**src/rtl/kitchen_timer_ctrl.sv**
```systemverilog
// kitchen_timer_ctrl: mm:ss countdown sequencer (load, 1 Hz BCD decrement, start/pause/clear), BCD display outputs.
// Optional DONE auto-clear after ALARM_SECS seconds when KITCHEN_TIMER_ALARM_TIMEOUT_EN is defined.
module kitchen_timer_ctrl #(
  parameter int CLK_HZ     = 100000000,
  parameter int ALARM_SECS = 10
) (
  input  logic        clk,
  input  logic        rst_n,
  input  logic [12:0] in,
  input  logic        start,
  input  logic        pause,
  input  logic        clear,
  output logic [7:0]  min_bcd,
  output logic [7:0]  sec_bcd,
  output logic        running,
  output logic        paused,
  output logic        timeUp,
  output logic        tick
);
  localparam int PW = $clog2(CLK_HZ);
  typedef enum logic [1:0] {IDLE, RUN, PAUSE, DONE} state_t;
  state_t        state_q;
  logic [PW-1:0] pre_q;
  logic [15:0]   cnt_q;
  logic          running_q, paused_q, time_up_q, tick_q;
  logic [6:0]    min_clamp;
  logic [5:0]    sec_clamp;
  logic [15:0]   load_d, dec_d;
  logic          load_ok, pre_last, dec_zero;
  logic          s0_borrow, s1_borrow, m0_borrow;
`ifdef KITCHEN_TIMER_ALARM_TIMEOUT_EN
  localparam int AW = $clog2(ALARM_SECS + 1);
  logic [AW-1:0] alarm_q;
`else
  logic unused_alarm;
  assign unused_alarm = ALARM_SECS != 0;
`endif

  // Clamp the preset switches to 99:59 and convert to BCD for loading
  always_comb begin
    min_clamp = (in[12:6] > 7'd99) ? 7'd99 : in[12:6];
    sec_clamp = (in[5:0] > 6'd59) ? 6'd59 : in[5:0];
    load_d    = {4'(min_clamp / 7'd10), 4'(min_clamp % 7'd10), 4'(sec_clamp / 6'd10), 4'(sec_clamp % 6'd10)};
    load_ok   = (min_clamp != 7'd0) || (sec_clamp != 6'd0);
  end

  // One-second BCD decrement, borrow rippling seconds ones -> tens -> minutes
  always_comb begin
    s0_borrow    = cnt_q[3:0] == 4'd0;
    s1_borrow    = s0_borrow && (cnt_q[7:4] == 4'd0);
    m0_borrow    = s1_borrow && (cnt_q[11:8] == 4'd0);
    dec_d[3:0]   = s0_borrow ? 4'd9 : cnt_q[3:0] - 4'd1;
    dec_d[7:4]   = s0_borrow ? ((cnt_q[7:4] == 4'd0) ? 4'd5 : cnt_q[7:4] - 4'd1) : cnt_q[7:4];
    dec_d[11:8]  = s1_borrow ? ((cnt_q[11:8] == 4'd0) ? 4'd9 : cnt_q[11:8] - 4'd1) : cnt_q[11:8];
    dec_d[15:12] = m0_borrow ? ((cnt_q[15:12] == 4'd0) ? 4'd9 : cnt_q[15:12] - 4'd1) : cnt_q[15:12];
    dec_zero     = dec_d == 16'd0;
    pre_last     = pre_q == PW'(CLK_HZ - 1);
  end

  // Controller FSM: state, count, prescaler and all status outputs are registered here
  always_ff @(posedge clk or negedge rst_n) begin
    if (!rst_n) begin
      state_q   <= IDLE;
      pre_q     <= '0;
      cnt_q     <= '0;
      running_q <= 1'b0;
      paused_q  <= 1'b0;
      time_up_q <= 1'b0;
      tick_q    <= 1'b0;
`ifdef KITCHEN_TIMER_ALARM_TIMEOUT_EN
      alarm_q   <= '0;
`endif
    end else begin
      tick_q <= 1'b0;
      if (clear) begin
        state_q <= IDLE;
        pre_q   <= '0;
        cnt_q   <= '0;
        {running_q, paused_q, time_up_q} <= 3'b000;
`ifdef KITCHEN_TIMER_ALARM_TIMEOUT_EN
        alarm_q <= '0;
`endif
      end else begin
        case (state_q)
          RUN: begin
            pre_q <= pre_last ? '0 : pre_q + 1'b1;
            if (pre_last) begin
              cnt_q  <= dec_d;
              tick_q <= 1'b1;
            end
            if (pre_last && dec_zero) begin
              state_q <= DONE;
              {running_q, paused_q, time_up_q} <= 3'b001;
`ifdef KITCHEN_TIMER_ALARM_TIMEOUT_EN
              alarm_q <= '0;
`endif
            end else if (pause) begin
              state_q <= PAUSE;
              {running_q, paused_q, time_up_q} <= 3'b010;
            end
          end
          PAUSE: begin
            if (pause || start) begin
              state_q <= RUN;
              {running_q, paused_q, time_up_q} <= 3'b100;
            end
          end
          IDLE, DONE: begin
            if (start && load_ok) begin
              state_q <= RUN;
              pre_q   <= '0;
              cnt_q   <= load_d;
              {running_q, paused_q, time_up_q} <= 3'b100;
            end
`ifdef KITCHEN_TIMER_ALARM_TIMEOUT_EN
            else if (state_q == DONE) begin
              pre_q <= pre_last ? '0 : pre_q + 1'b1;
              if (pre_last) alarm_q <= alarm_q + 1'b1;
              if (pre_last && alarm_q == AW'(ALARM_SECS - 1)) begin
                state_q <= IDLE;
                alarm_q <= '0;
                {running_q, paused_q, time_up_q} <= 3'b000;
              end
            end
`endif
          end
          default: state_q <= IDLE;
        endcase
      end
    end
  end

  assign min_bcd = cnt_q[15:8];
  assign sec_bcd = cnt_q[7:0];
  assign running = running_q;
  assign paused  = paused_q;
  assign timeUp  = time_up_q;
  assign tick    = tick_q;
endmodule

```
**config.mk**
```make
export PLATFORM = ihp-sg13g2
export DESIGN_NAME = kitchen_timer_ctrl
export DESIGN_NICKNAME = d
export VERILOG_FILES = /design/src/rtl/kitchen_timer_ctrl.sv
export SDC_FILE = /design/constraint.sdc
export NUM_CORES = 1
export LEC_CHECK = 0
export ABC_CLOCK_PERIOD_IN_PS = 1640
export BUFFER_PORTS_ARGS = -buffer_cell sg13g2_buf_2
export CORE_MARGIN = 20
export CORE_UTILIZATION = 55
export CTS_BUF_LIST = sg13g2_buf_16
export DETAILED_ROUTE_END_ITERATION = 16
export MAX_ROUTING_LAYER = Metal4
export PLACE_DENSITY = 0.76
export SLEW_MARGIN = 0
export SYNTH_ARGS = -nofsm -noshare
export SYNTH_HDL_FRONTEND = slang
export SYNTH_SLANG_ARGS = --single-unit
```
**constraint.sdc**
```tcl
create_clock -name clk -period 1.64 [get_ports clk]
set_input_delay 0.246 -clock clk [delete_from_list [all_inputs] [get_ports clk]]
set_output_delay 0.246 -clock clk [all_outputs]
set_load 0.01 [all_outputs]
```
**ihp-sg13g2_excerpts/config.mk**
```make
# From ihp-sg13g2/config.mk (excerpt)
# A value set with ?= is a default, which the design's own settings replace.
export DONT_USE_CELLS += \
sg13g2_lgcp_1 \
sg13g2_sighold \
sg13g2_slgcp_1 \
sg13g2_dfrbp_2
export IO_PLACER_V ?= Metal2
export IO_PLACER_H ?= Metal3
export CORE_MARGIN ?= 17.5
export PLACE_DENSITY ?= 0.65
export MIN_ROUTING_LAYER    ?= Metal2
export MAX_ROUTING_LAYER    ?= Metal5
```
**ihp-sg13g2_excerpts/tech.lef**
```lef
# From ihp-sg13g2/lef/sg13g2_tech.lef (excerpt)
LAYER Metal1
  TYPE ROUTING ;
  DIRECTION HORIZONTAL ;
  PITCH 0.42 ;
  WIDTH 0.16 ;
END Metal1
LAYER Metal2
  TYPE ROUTING ;
  DIRECTION VERTICAL ;
  PITCH 0.48 ;
  WIDTH 0.20 ;
END Metal2
LAYER Metal3
  TYPE ROUTING ;
  DIRECTION HORIZONTAL ;
  PITCH 0.42 ;
  WIDTH 0.20 ;
END Metal3
LAYER Metal4
  TYPE ROUTING ;
  DIRECTION VERTICAL ;
  PITCH 0.48 ;
  WIDTH 0.20 ;
END Metal4
LAYER Metal5
  TYPE ROUTING ;
  DIRECTION HORIZONTAL ;
  PITCH 0.42 ;
  WIDTH 0.20 ;
END Metal5
# From ihp-sg13g2/lef/sg13g2_stdcell.lef (excerpt)
SITE CoreSite
  CLASS CORE ;
  SIZE 0.48 BY 3.78 ;
END CoreSite
```
**ihp-sg13g2_excerpts/setRC.tcl**
```tcl
# From ihp-sg13g2/setRC.tcl (excerpt)
# kohm/um and pF/um, for estimates until the routed wires are extracted.
set_layer_rc -layer Metal2 -resistance 2.53519E-03 -capacitance 1.69121E-04
set_layer_rc -layer Metal3 -resistance 1.54329E-03 -capacitance 1.82832E-04
set_layer_rc -layer Metal4 -resistance 6.31424E-04 -capacitance 1.66454E-04
set_layer_rc -layer Metal5 -resistance 6.84051E-04 -capacitance 8.57431E-05
set_wire_rc -signal -resistance 2.07259E-03 -capacitance 1.73072E-04
set_wire_rc -clock -resistance 2.48603E-03 -capacitance 1.44812E-04
```
**ihp-sg13g2_excerpts/cells.lib**
```liberty
/* An excerpt, not the whole library; the values are those that the flow read. It holds, for a
   selection of cell families, the type with the most instances after synthesis (run 1). It also
   covers part of the worst setup path after synthesis (run 1). Delay tables are given for some arcs
   of that path, cut to the rows and columns near its slews and loads. Of an arc's conditions, only
   those that set its delay on the path are kept. Everything else is left out. */
/* ihp-sg13g2/lib/sg13g2_stdcell_typ_1p20V_25C.lib */
library (sg13g2_stdcell_typ_1p20V_25C) {
  delay_model : table_lookup;
  capacitive_load_unit (1,pf);
  leakage_power_unit : "1pW";
  time_unit : "1ns";
  voltage_unit : "1V";
  nom_temperature : 25;
  nom_voltage : 1.2;
  operating_conditions (sg13g2_stdcell_typ_1p20V_25C) {
    process : 1;
    temperature : 25;
    voltage : 1.2;
  }
  lu_table_template (TIMING_DELAY_7x7ds1) {
    variable_1 : input_net_transition;
    variable_2 : total_output_net_capacitance;
  }
  cell (sg13g2_a21oi_1) {
    area : 9.072;
    cell_leakage_power : 114.477;
    pin (Y) {
      direction : "output";
      function : "!((A1*A2)+B1)";
    }
    pin (A1) {
      direction : "input";
      capacitance : 0.00301392;
    }
    pin (A2) {
      direction : "input";
      capacitance : 0.00304949;
    }
    pin (B1) {
      direction : "input";
      capacitance : 0.00287829;
    }
  }
  cell (sg13g2_buf_4) {
    area : 14.5152;
    pin (X) {
      direction : "output";
      function : "A";
      timing () {
        related_pin : "A";
        timing_sense : positive_unate;
        timing_type : combinational;
        cell_fall (TIMING_DELAY_7x7ds1) {
          index_1 ("0.0186, 0.0966, 0.174");
          index_2 ("0.001, 0.0936");
          values ( \
            "0.0624446, 0.126646", \
            "0.0998451, 0.165055", \
            "0.124525, 0.191821" \
          );
        }
      }
    }
    pin (A) {
      direction : "input";
      capacitance : 0.00370215;
    }
  }
  cell (sg13g2_dfrbpq_1) {
    area : 48.9888;
    cell_leakage_power : 510.516;
    pin (Q) {
      direction : "output";
      function : "IQ";
    }
    pin (CLK) {
      direction : "input";
      capacitance : 0.00276968;
    }
    pin (D) {
      direction : "input";
      capacitance : 0.00141962;
    }
    pin (RESET_B) {
      direction : "input";
      capacitance : 0.00508666;
    }
    ff (IQ,IQN) {
      clear : "RESET_B'";
      clocked_on : "CLK";
      next_state : "D";
    }
  }
  cell (sg13g2_nand4_1) {
    area : 10.8864;
    pin (Y) {
      direction : "output";
      function : "!(A*B*C*D)";
      timing () {
        related_pin : "D";
        timing_sense : negative_unate;
        timing_type : combinational;
        cell_fall (TIMING_DELAY_7x7ds1) {
          index_1 ("0.0186, 0.0966, 0.174, 0.3294");
          index_2 ("0.001, 0.0234, 0.039");
          values ( \
            "0.0829563, 0.26089, 0.383439", \
            "0.108794, 0.289985, 0.412895", \
            "0.1265, 0.313436, 0.436884", \
            "0.15249, 0.354015, 0.480567" \
          );
        }
      }
    }
    pin (A) {
      direction : "input";
      capacitance : 0.00287103;
    }
    pin (B) {
      direction : "input";
      capacitance : 0.00301034;
    }
    pin (C) {
      direction : "input";
      capacitance : 0.00302907;
    }
    pin (D) {
      direction : "input";
      capacitance : 0.00299934;
    }
  }
  cell (sg13g2_nor2_1) {
    area : 7.2576;
    cell_leakage_power : 82.9235;
    pin (Y) {
      direction : "output";
      function : "!(A+B)";
    }
    pin (A) {
      direction : "input";
      capacitance : 0.00304068;
    }
    pin (B) {
      direction : "input";
      capacitance : 0.00291906;
    }
  }
  cell (sg13g2_nor4_1) {
    area : 10.8864;
    pin (Y) {
      direction : "output";
      function : "!(A+B+C+D)";
      timing () {
        related_pin : "B";
        timing_sense : negative_unate;
        timing_type : combinational;
        cell_rise (TIMING_DELAY_7x7ds1) {
          index_1 ("0.0186, 0.0966, 0.174");
          index_2 ("0.001, 0.0234, 0.039");
          values ( \
            "0.110973, 0.377816, 0.561058", \
            "0.136035, 0.404107, 0.587948", \
            "0.152795, 0.425111, 0.609337" \
          );
        }
      }
    }
    pin (A) {
      direction : "input";
      capacitance : 0.00298675;
    }
    pin (B) {
      direction : "input";
      capacitance : 0.003003;
    }
    pin (C) {
      direction : "input";
      capacitance : 0.00297233;
    }
    pin (D) {
      direction : "input";
      capacitance : 0.00283259;
    }
  }
  cell (sg13g2_o21ai_1) {
    area : 9.072;
    cell_leakage_power : 126.64;
    pin (Y) {
      direction : "output";
      function : "!((A1+A2)*B1)";
      timing () {
        related_pin : "B1";
        timing_sense : negative_unate;
        timing_type : combinational;
        when : "(!A1 * A2)";
        cell_rise (TIMING_DELAY_7x7ds1) {
          index_1 ("0.0186, 0.0966");
          index_2 ("0.001, 0.0234");
          values ( \
            "0.0262113, 0.103863", \
            "0.049992, 0.147256" \
          );
        }
      }
    }
    pin (A1) {
      direction : "input";
      capacitance : 0.00337155;
    }
    pin (A2) {
      direction : "input";
      capacitance : 0.0033406;
    }
    pin (B1) {
      direction : "input";
      capacitance : 0.00320963;
    }
  }
  cell (sg13g2_or3_1) {
    area : 12.7008;
    pin (X) {
      direction : "output";
      function : "(A+B+C)";
      timing () {
        related_pin : "B";
        timing_sense : positive_unate;
        timing_type : combinational;
        cell_fall (TIMING_DELAY_7x7ds1) {
          index_1 ("0.0186, 0.0966");
          index_2 ("0.001, 0.0234");
          values ( \
            "0.128107, 0.203094", \
            "0.156272, 0.231527" \
          );
        }
      }
    }
    pin (A) {
      direction : "input";
      capacitance : 0.00259423;
    }
    pin (B) {
      direction : "input";
      capacitance : 0.00252763;
    }
    pin (C) {
      direction : "input";
      capacitance : 0.00240308;
    }
  }
}
```
### The excerpt's cells in the synthesized netlist (run 1)

Cells by type
* o21ai_1: count 66, area of all instances 598.8 sq um
* nor2_1: count 62, area of all instances 450.0 sq um
* dfrbpq_1: count 49, area of all instances 2400.5 sq um
* a21oi_1: count 32, area of all instances 290.3 sq um
* nand4_1: count 13, area of all instances 141.5 sq um
* nor4_1: count 11, area of all instances 119.8 sq um
* buf_4: count 5, area of all instances 72.6 sq um
* or3_1: count 3, area of all instances 38.1 sq um
* other types (27): count 256, area of all instances 2632.1 sq um
* all cells: count 497, area of all instances 6743.5 sq um

### Slew, load and delay along the worst setup path after synthesis (run 1)

Ideal clock, no wire load.

* path kind: input port to flip-flop
* arrival at the input port: 0.2460 ns

Arcs
* buf_2: timing arc A->X, transitions fall->fall, input slew 0.0000 ns, fanout 6, load 0.0154 pF, arc delay 0.0717 ns
* nor4_1: timing arc B->Y, transitions fall->rise, input slew 0.0362 ns, fanout 2, load 0.0057 pF, arc delay 0.1723 ns
* nand4_1: timing arc D->Y, transitions rise->fall, input slew 0.1587 ns, fanout 3, load 0.0089 pF, arc delay 0.1887 ns
* a21o_1: timing arc A1->X, transitions fall->fall, input slew 0.1458 ns, fanout 1, load 0.0036 pF, arc delay 0.1421 ns
* buf_4: timing arc A->X, transitions fall->fall, input slew 0.0302 ns, fanout 10, load 0.0283 pF, arc delay 0.0870 ns
* o21ai_1: timing arc B1->Y, transitions fall->rise, input slew 0.0365 ns, fanout 1, load 0.0039 pF, arc delay 0.0422 ns
* buf_4: timing arc A->X, transitions rise->rise, input slew 0.0806 ns, fanout 10, load 0.0503 pF, arc delay 0.1447 ns
* nor4_2: timing arc B->Y, transitions rise->fall, input slew 0.0674 ns, fanout 1, load 0.0025 pF, arc delay 0.0504 ns
* or3_1: timing arc B->X, transitions fall->fall, input slew 0.0472 ns, fanout 1, load 0.0014 pF, arc delay 0.1399 ns

* data arrival time: 1.2850 ns
* data required time: 1.5187 ns
* path slack: 0.2337 ns

==> reports/metrics.yaml, run 1 <==
run_status:
  status: "complete, no violations"
sta:
  rsz0062_at_grt: "no"
  finalSetupTns_ps: 0
  drv_fanout: 0
  setup_violations: 0
  max_freq_mhz: 651.6
  final.min_clock_period_ps: 1535
  holdWs_ps: 284.5
  fin_crit_sh_pct: 93.57
  clock_skew_ps: 4.071
  finalHoldViolCount: 0
  tightestPinTransition_ps: 297.8
  worst_slew_margin_rel_pct: 88.12
  drv_slew: 0
die:
  die_h_um: 150.7
  tap_cells: 0
  ios: 38
  start_util_pct: 57.72
  dieWidth_um: 150.7
  coreArea_um2: 11680
  num_rows: 28
  dieArea_um2: 22720
final_layout:
  area_growth_pct: 11.95
  final_common_cell: "o21ai_1"
  fill_cells: 620
  multiInputGateArea_um2: 3832
  num_antenna_cells: 0
  final_core_util_pct: 64.61
  layout_common_cells: "o21ai_1 (66), nor2_1 (62), buf_1 (57)"
  register_area_um2: 2400
  nets: 583
  final_layout_size_suffix_gt1_share_pct: 10.00
critical_path:
  critPathMaxFanout: 7
  r2r_cells: 6
  rr_endpoint: "cnt_q[5]$_DFFE_PN0P_"
  crit_arrival_ps: 1560
  end_kind: "register"
  endpoint: "cnt_q[5]$_DFFE_PN0P_"
  required_ps: 1670
  r2r-start: "pre_q[10]$_DFFE_PN0P_"
  startpoint: "pre_q[10]$_DFFE_PN0P_"
  crit_type: "reg2reg"
  worstSetupStartpointType: "register"
  worst-r2r-setup-slack_ps: 110
routing:
  wl_per_cell_um: 24.20
  drc: 0
  detailedRoute.firstIterationViolations: 210
  viasPerCell: 6.728
  dr.pass1.iters: 5
  drt-total-wl_mm: 13.80
  vias: 3835
  postRouteAntennaNets: 0
place:
  port_buffers: 37
  dp_hpwl_mm: 10.99
  gp_congestion: 0.6648
power:
  p_leak_nw: 294.5
  irDropWorstVdd_v: 0.005184
  pwr_density_cell_nw_per_um2: 483.7
  totalPowerFinal_mw: 3.652
clock_tree:
  clk_pin_slew_ps: 20
  tritoncts: "built"
  cts-root-buf: "buf_16"
  htreeDepth: 3
  ctsResizeCount: 0
  cts.path.max_buffers: 2
  cts_setup_buffers: 0
  cts_hold_buf: 0
  cts-buffers-inserted: 9
  clock-sinks: 49
  clock_latency_ps: 160
global_routing:
  grt_pass1_vias: 3655
  grt_max_degree: 9
  grt_overflow: 0
  grt_first_pass_wirelength_mm: 22.05
  track_usage_pct: 11.74
  antenna_found_initial: 0
synth:
  ys_types: 35
  ys_warn_count: 1
  syn_nets: 515
  synthCells: 497
  ys_seq_elements: 49
  avgSynthCellArea_um2: 13.57
  synthFlopType: "dfrbpq_1"
  synth-seq-area-share_pct: 35.60
  synth_area_um2: 6744
hold_path:
  hp-class: "reg2reg"
run:
  drv_cap: 0
[layer usage]
layer	vias up	track usage, %	routed length (um)
Metal1	1931	-	-
Metal3	160	12.49	5826
Metal5	-	-	0
Metal2	1744	22.20	7037
Metal4	0	0.2889	933
[synthesized netlist by cell type (all sizes together), types with 9 or more instances]
cell | number | area share [%]
xor2 | 12 | 2.6
buf | 39 | 6.1
and2 | 12 | 1.6
a21o | 16 | 3.0
dfrbpq | 49 | 36
nor2 | 63 | 6.8
nor4 | 14 | 2.7
a21oi | 33 | 4.5
o21ai | 66 | 8.9
nand4 | 13 | 2.1
nor2b | 25 | 3.4
inv | 18 | 1.5
nand2 | 29 | 3.2
nand3 | 19 | 2.6
xnor2 | 9 | 1.9
nand2b | 13 | 1.7
nor3 | 19 | 2.8
a22oi | 16 | 2.6
[through the flow]
| step | std cells | worst slack [ps] | cell area, um2 |
|---|---|---|---|
| floorplan | 497 | 233.7 | 6744 |
| global placement | 554 | 91.09 | 7103 |
| detailed placement | 554 | 62.48 | 7103 |
| CTS | 570 | 120.7 | 7550 |
| global route | 570 | 22.96 | 7550 |
| finish | 570 | 105.4 | 7550 |
[layout make-up]
cell class / instances / area share, %
inverter: 18 / 1.298
clock inverter: 7 / 0.5047
clock buffer: 9 / 5.407
timing repair buffer: 96 / 10.24
multi-input combinational: 391 / 50.76
sequential: 49 / 31.80
[critical path: stages (launching register included)]
cell and delay, ps:
dfrbpq_1 220, nor4_1 220, nand4_1 200, or4_1 270, a21oi_2 190, nand2_2 180, o21ai_1 130
[worst min path at each step]
stage	cells past startpoint	startpoint	end	slack (ps)
2_1_floorplan	2	pre_q[18]$_DFFE_PN0P_	pre_q[18]$_DFFE_PN0P_	270
3_3_place_gp	2	paused$_DFFE_PN0P_	paused$_DFFE_PN0P_	270
3_5_place_dp	2	paused$_DFFE_PN0P_	paused$_DFFE_PN0P_	280
4_1_cts	3	pause	paused$_DFFE_PN0P_	280
5_1_grt	1	rst_n	pre_q[12]$_DFFE_PN0P_	310
6_report	2	paused$_DFFE_PN0P_	paused$_DFFE_PN0P_	280
[report_power, final]
part           internal, mW  switching, mW  total (mW)
Combinational         0.262          0.396       0.658
Sequential             1.74         0.0778        1.82
Clock                 0.810          0.363        1.17
Total                  2.82          0.836        3.65
[flip-flops by register name, summed over array words and instances, names as in the netlist]
name     cells
cnt_q       16
paused       1
pre_q       27
running      1
state_q      2
tick         1
timeUp       1
[cells by family after synthesis]
logic type      after synthesis  share of synthesized area (%)
buf+inv                      57                          7.587
mux                           3                         0.8072
xor+xnor                     21                          4.520
simple gates                230                          31.21
compound gates              137                          20.28
flops                        49                          35.60
No activity file was read; power rests on OpenSTA's default activity.
==> inputs of run 2 (changes only) <==
Settings changed: ABC_CLOCK_PERIOD_IN_PS 1640 to 1800, SETUP_SLACK_MARGIN set to 0.02.
Clock period 1.64 ns to 1.8 ns, I/O delays scaled along.
==> run 2 against run 1 <==
Effect of this change: die area did not move; combinational power fell by 8.4%; setup slack improved by 100 ps; via count barely moved; clock-buffer cell count did not move; global-route usage rose by 0.21 points; total power fell by 8.9%; critical endpoint is now cnt_q[11]$_DFFE_PN0P_; worst hold slack got worse by 41 ps; flip-flop and latch count did not move; sequential power fell by 9%; clock power fell by 9%.
==> reports/metrics.yaml, run 2 (synthesis gave the netlist of run 1 again) <==
place:
  placed_cell_area_um2: 7014  # -1.3%
  port_buffers: 37  # unchanged
  dp_hpwl_mm: 11.15  # +1.5%
  place_ws_ps: 119.1  # +56.58 ps
  gp_congestion: 0.6559  # -1.3%
routing:
  wl_per_cell_um: 25.15  # +3.9%
  vias: 3832  # -0.078%
  dr.pass1.iters: 4  # -1
  drt-total-wl_mm: 14.03  # +1.7%
  postRouteAntennaNets: 0  # unchanged
  drc: 0  # unchanged
  dr_wl_metal4_um: 723  # -23%
  wl_metal3_mm: 5.706  # -2.1%
  detailedRoute.firstIterationViolations: 352  # +68%
  viasPerCell: 6.867  # +2.1%
  wirelength_metal2_mm: 7.600  # +8.0%
sta:
  drv_fanout: 0  # unchanged
  clock_skew_ps: 2.385  # -1.686 ps
  fin_ws_ps: 205.6  # +100.2 ps
  setup_violations: 0  # unchanged
  max_freq_mhz: 627.2  # -3.8%
  worst_slew_margin_rel_pct: 84.87  # -3.2 points
  finalHoldViolCount: 0  # unchanged
  fin_crit_sh_pct: 88.58  # -5.0 points
  tightestPinTransition_ps: 379.3  # +81.43 ps
  finalSetupTns_ps: 0  # unchanged
  drv_slew: 0  # unchanged
  rsz0062_at_grt: "no"
  final.min_clock_period_ps: 1594  # +59.82 ps
global_routing:
  grt_first_pass_wirelength_mm: 22.42  # +1.7%
  antenna_found_initial: 0  # unchanged
  grt_overflow: 0  # unchanged
  track_usage_pct: 11.94  # +0.21 points
  grt_max_degree: 9  # unchanged
  grt_pass1_vias: 3645  # -0.27%
power:
  p_clk_share_pct: 32.1  # about the same
  p_leak_nw: 304.6  # +3.4%
  intPower_mw: 2.562  # -9.0%
  power_switching_uw: 763.2  # -8.7%
  seqPwrFrac_pct: 49.8  # about the same
  netSwitchingFraction_pct: 22.95  # +0.050 points
  combPwrFrac_pct: 18.1  # about the same
  irDropWorstVdd_v: 0.007149  # +38%
  pwr_density_cell_nw_per_um2: 445.7  # -7.9%
  totalPowerFinal_mw: 3.325  # -8.9%
critical_path:
  crit_arrival_ps: 1630  # +70 ps
  r2r_cells: 7  # +1
  worstSetupStartpointType: "register"
  critPathMaxFanout: 8  # +1
  required_ps: 1840  # +170 ps
  end_kind: "register"
  crit_type: "reg2reg"
die:
  die_h_um: 150.7  # unchanged
  coreArea_um2: 11680  # unchanged
  dieArea_um2: 22720  # unchanged
  ios: 38  # unchanged
  num_rows: 28  # unchanged
  start_util_pct: 57.72  # unchanged
  tap_cells: 0  # unchanged
  dieWidth_um: 150.7  # unchanged
hold_path:
  holdPathStages: 2  # unchanged
  hp-class: "in2reg"
clock_tree:
  cts-root-buf: "buf_16"
  clock_latency_ps: 160  # about the same
  ctsResizeCount: 0  # unchanged
  cts_setup_buffers: 0  # unchanged
  cts_hold_buf: 0  # unchanged
  tritoncts: "built"
  htreeDepth: 3  # unchanged
  cts-buffers-inserted: 9  # unchanged
  cts.path.max_buffers: 2  # unchanged
  clock-sinks: 49  # unchanged
  clk_pin_slew_ps: 20  # about the same
final_layout:
  num_antenna_cells: 0  # unchanged
  fin_area_um2: 7461  # -1.2%
  final_common_cell: "o21ai_1"
  top_regs: "pre_q: 27 flops, cnt_q: 16 flops, state_q: 2 flops"
  nets: 571  # -2.1%
  area_growth_pct: 10.63
  final_layout_size_suffix_gt1_share_pct: 10.04  # +0.036 points
  layout_common_cells: "o21ai_1 (66), nor2_1 (62), dfrbpq_1 (49)"
  largest_reg_flops: 27  # unchanged
  regMostFlops: "pre_q"
run_status:
  status: "complete, no violations"
run:
  drv_cap: 0  # unchanged
==> run 2: worst max-delay path, cell delays in order, from the launching register on <==
cell and delay (ps):
dfrbpq_1 220, nand4_1 230, or2_1 230, nor4_2 180, o21ai_1 210, buf_1 190
o21ai_1 120, nand3_1 90
==> run 2: layer usage <==
metal	vias up	track usage (%)	share of wire (%)
Metal4	0	0.3095	5.2
Metal5	-	-	0
Metal2	1786	23.30	54
Metal1	1902	-	-
Metal3	144	12.16	41
==> run 2: power by group through the flow <==
stage | Sequential (mW) | Combinational (mW) | Clock [mW]
6_report | 1.66 | 0.603 | 1.07
5_1_grt | 1.67 | 0.661 | 1.12
4_1_cts | 1.66 | 0.597 | 1.08
3_5_place_dp | 1.67 | 0.594 | 0
3_3_place_gp | 1.67 | 0.581 | 0
2_1_floorplan | 1.66 | 0.417 | 0
==> run 2: worst paths after layout <==
| check | start | end | slack (ps) |
|---|---|---|---|
| worst min-delay path | clear | state_q[0]$_DFFE_PN0P_ | 240 |
| max in group asynchronous | rst_n | pre_q[20]$_DFFE_PN0P_ | 980 |
| worst min register to register | paused$_DFFE_PN0P_ | paused$_DFFE_PN0P_ | 290 |
| worst max-delay path | pre_q[2]$_DFFE_PN0P_ | cnt_q[11]$_DFFE_PN0P_ | 210 |
| worst max register to register | pre_q[2]$_DFFE_PN0P_ | cnt_q[11]$_DFFE_PN0P_ | 210 |
| min in group asynchronous | rst_n | pre_q[11]$_DFFE_PN0P_ | 290 |
==> run 2: layout make-up <==
| type | count | area [um2] |
|---|---|---|
| clock buffer | 9 | 408.2 |
| timing repair buffer | 84 | 684.0 |
| clock inverter | 7 | 38.10 |
| sequential | 49 | 2400 |
| multi-input combinational | 391 | 3832 |
| inverter | 18 | 97.98 |
| fill | 610 | 4224 |
==> run 2: metrics by stage <==
step | util (%) | hold slack [ps] | instances
after CTS | 63.85 | 229.5 | 558
after floorplan | - | 270.0 | 497
after global placement | 60.03 | 274.1 | 542
after detailed placement | 60.03 | 286.3 | 542
final | 63.85 | 243.0 | 558
after global routing | 63.85 | 236.1 | 558
==> inputs of run 3 (changes only) <==
Settings changed: ABC_AREA set to 1, SLEW_MARGIN 0 to unset.
==> run 3 against run 2 <==
Effect of this change: global-route usage fell by 0.74 points; combinational power up 110%; design area decreased by 3.5%; utilization grew 6.5 points; register-to-register slack got worse by 190 ps; clock skew increased by 3.9 ps; critical path type unchanged.
==> reports/metrics.yaml, run 3 <==
run_status:
  status: "complete, no violations"
synth:
  synthCells: 494  # -0.60%
  ys_warn_count: 1  # unchanged
  syn_nets: 512  # -0.58%
  yosys.area.top_type: "dfrbpq_1"
  synthTopCellsByCount: "nand2_1 (102), inv_1 (77), nand3_1 (52), nor2_1 (50), dfrbpq_1 (49)"
  synth_top_area_share_pct: 39.80  # +4.2 points
  synth-seq-area-share_pct: 39.80  # +4.2 points
  ys_seq_elements: 49  # unchanged
  synthFlopType: "dfrbpq_1"
  avgSynthCellArea_um2: 12.21  # -10%
  ys_types: 25  # -29%
  yosysMostFrequentCell: "nand2_1"
  synthTopCellsByArea: "dfrbpq_1 (40%), nand2_1 (12%), nand3_1 (7.8%)"
  synth_area_um2: 6031  # -11%
critical_path:
  required_ps: 1840  # about the same
  end_kind: "register"
  critPathMaxFanout: 4  # -4
  worstSetupStartpointType: "register"
  crit_arrival_ps: 1830  # +200 ps
  crit_type: "reg2reg"
clock_tree:
  cts.path.max_buffers: 2  # unchanged
  clock-sinks: 49  # unchanged
  htreeDepth: 3  # unchanged
  tritoncts: "built"
  clock_latency_ps: 160  # about the same
  cts-root-buf: "buf_16"
  cts_hold_buf: 0  # unchanged
  clk_pin_slew_ps: 20  # about the same
  cts-buffers-inserted: 9  # unchanged
global_routing:
  track_usage_pct: 11.20  # -0.74 points
  antenna_found_initial: 0  # unchanged
  grt_max_degree: 9  # unchanged
  grt_pass1_vias: 3487  # -4.3%
  grt_overflow: 0  # unchanged
  grt_first_pass_wirelength_mm: 20.14  # -10%
final_layout:
  final_common_cell: "nand2_1"
  multiInputGateArea_um2: 3213  # -16%
  area_growth_pct: 19.40
  stdcell_count: 585  # +4.8%
  num_antenna_cells: 0  # unchanged
  fill_cells: 518  # -15%
  nets: 598  # +4.7%
  final_core_util_pct: 70.35  # +6.5 points
  regMostFlops: "pre_q"
  register_area_um2: 2402  # about the same
  fin_area_um2: 7201  # -3.5%
  largest_reg_flops: 27  # unchanged
  top_regs: "pre_q: 27 flops, cnt_q: 16 flops, state_q: 2 flops"
  layout_common_cells: "nand2_1 (88), inv_1 (82), nand3_1 (52)"
  final_layout_size_suffix_gt1_share_pct: 15.73  # +5.7 points
sta:
  worst_slew_margin_rel_pct: 87.27  # +2.4 points
  tightestPinTransition_ps: 319.2  # -60.04 ps
  max_freq_mhz: 560.4  # -11%
  finalHoldViolCount: 0  # unchanged
  setup_violations: 0  # unchanged
  clock_skew_ps: 6.325  # +3.939 ps
  rsz0062_at_grt: "yes"
  drv_fanout: 0  # unchanged
  drv_slew: 0  # unchanged
  final.min_clock_period_ps: 1785  # +190.1 ps
  fin_crit_sh_pct: 99.14  # +11 points
run:
  drv_cap: 0  # unchanged
die:
  dieWidth_um: 144.7  # -4.0%
  ios: 38  # unchanged
  coreArea_um2: 10240  # -12%
  dieArea_um2: 20940  # -7.8%
  start_util_pct: 58.92  # +1.2 points
  tap_cells: 0  # unchanged
  num_rows: 26  # -7.1%
  die_h_um: 144.7  # -4.0%
power:
  irDropWorstVdd_v: 0.01441  # +100%
  p_leak_nw: 227.6  # -25%
  pwr_density_cell_nw_per_um2: 582.5  # +31%
routing:
  dr.pass1.iters: 4  # unchanged
  vias: 3516  # -8.2%
  viasPerCell: 6.010  # -12%
  drt-total-wl_mm: 12.35  # -12%
  wl_per_cell_um: 21.11  # -16%
  postRouteAntennaNets: 0  # unchanged
  drc: 0  # unchanged
  detailedRoute.firstIterationViolations: 243  # -31%
hold_path:
  hp-class: "reg2reg"
place:
  placed_cell_area_um2: 6534  # -6.9%
  port_buffers: 37  # unchanged
  dp_hpwl_mm: 9.654  # -13%
  gp_congestion: 0.6208  # -5.4%
  placed_cells: 555  # +2.4%
[run 3: cell types whose count changed after synthesis, moves of 12 or more]
cell,previous run,this run
nor2b_1,25,2
inv_1,18,77
a21o_1,16,4
nand2_1,27,102
o21ai_1,66,35
nand3_1,19,52
nor2_1,62,50
[run 3: kinds of logic after synthesis]
group                  share of synthesized area (%)
AO/OA/AOI/OAI                                  12.90
AND/OR/NAND/NOR                                35.89
buffers and inverters                          8.755
flip-flops                                     39.80
XOR/XNOR                                       2.648
[run 3: path summary, 6_finish.rpt]
check                                           from                     to  slack [ps]  cells past startpoint
worst max-delay path            cnt_q[1]$_DFFE_PN0P_     timeUp$_DFFE_PN0P_          20                     15
worst min-delay path            pre_q[2]$_DFFE_PN0P_   pre_q[2]$_DFFE_PN0P_         290                      2
worst max register to register  cnt_q[1]$_DFFE_PN0P_     timeUp$_DFFE_PN0P_          20                     15
worst min register to register  pre_q[2]$_DFFE_PN0P_   pre_q[2]$_DFFE_PN0P_         290                      2
max in group asynchronous                      rst_n  cnt_q[12]$_DFFE_PN0P_         870                      3
min in group asynchronous                      rst_n  pre_q[17]$_DFFE_PN0P_         360                      1
[run 3: report_power, final]
| group | switching, mW | internal (mW) |
|---|---|---|
| clock network | 0.331 | 0.738 |
| registers | 0.102 | 1.74 |
| logic | 0.817 | 0.467 |
[run 3: layer usage]
layer	global-route usage [%]	vias to the layer above	wire length, um
Metal5	-	-	0
Metal2	19.54	1599	6171
Metal3	13.28	89	5715
Metal4	0.1091	0	463
Metal1	-	1828	-
[run 3: stage by stage]
| step | TNS [ps] | power [mW] | worst slack [ps] | hold slack [ps] |
|---|---|---|---|---|
| 4_1_cts | 0 | 4.119 | 37.42 | 291.9 |
| 3_3_place_gp | 0 | 3.007 | 62.74 | 280.6 |
| 6_report | 0 | 4.195 | 15.48 | 291.3 |
| 3_5_place_dp | 0 | 3.033 | 19.98 | 280.1 |
| 2_1_floorplan | 0 | 2.596 | 151.9 | 264.4 |
| 5_1_grt | -606.3 | 4.410 | -102.4 | 310.5 |
[run 3: critical path, cell delays in order, from the launching register on]
cell and delay [ps]:
dfrbpq_2 180, nor2_2 80, nand3_1 140, nor2_2 130, nand4_1 170, nor2_2 110
nand2_2 70, nor2_2 90, xnor2_1 150, nand3_1 150, buf_2 120, nand2_2 30
nor2_2 30, nor2b_2 100, nand2_2 80, nand2_2 40
[run 3: layout make-up]
class / count / area share [%]
clock buffers: 9 / 5.669
inverters: 77 / 5.870
clock inverters: 7 / 0.5291
repair buffers: 87 / 9.952
multi-input cells: 356 / 44.62
flip-flops and latches: 49 / 33.36
[run 3: repair_timing]
action	4_1_cts	5_1_grt
resized for setup	0	30
endpoints found under the hold margin	0	0
setup buffers	1	13
endpoints found under the setup margin	2	18
pin swaps	1	15
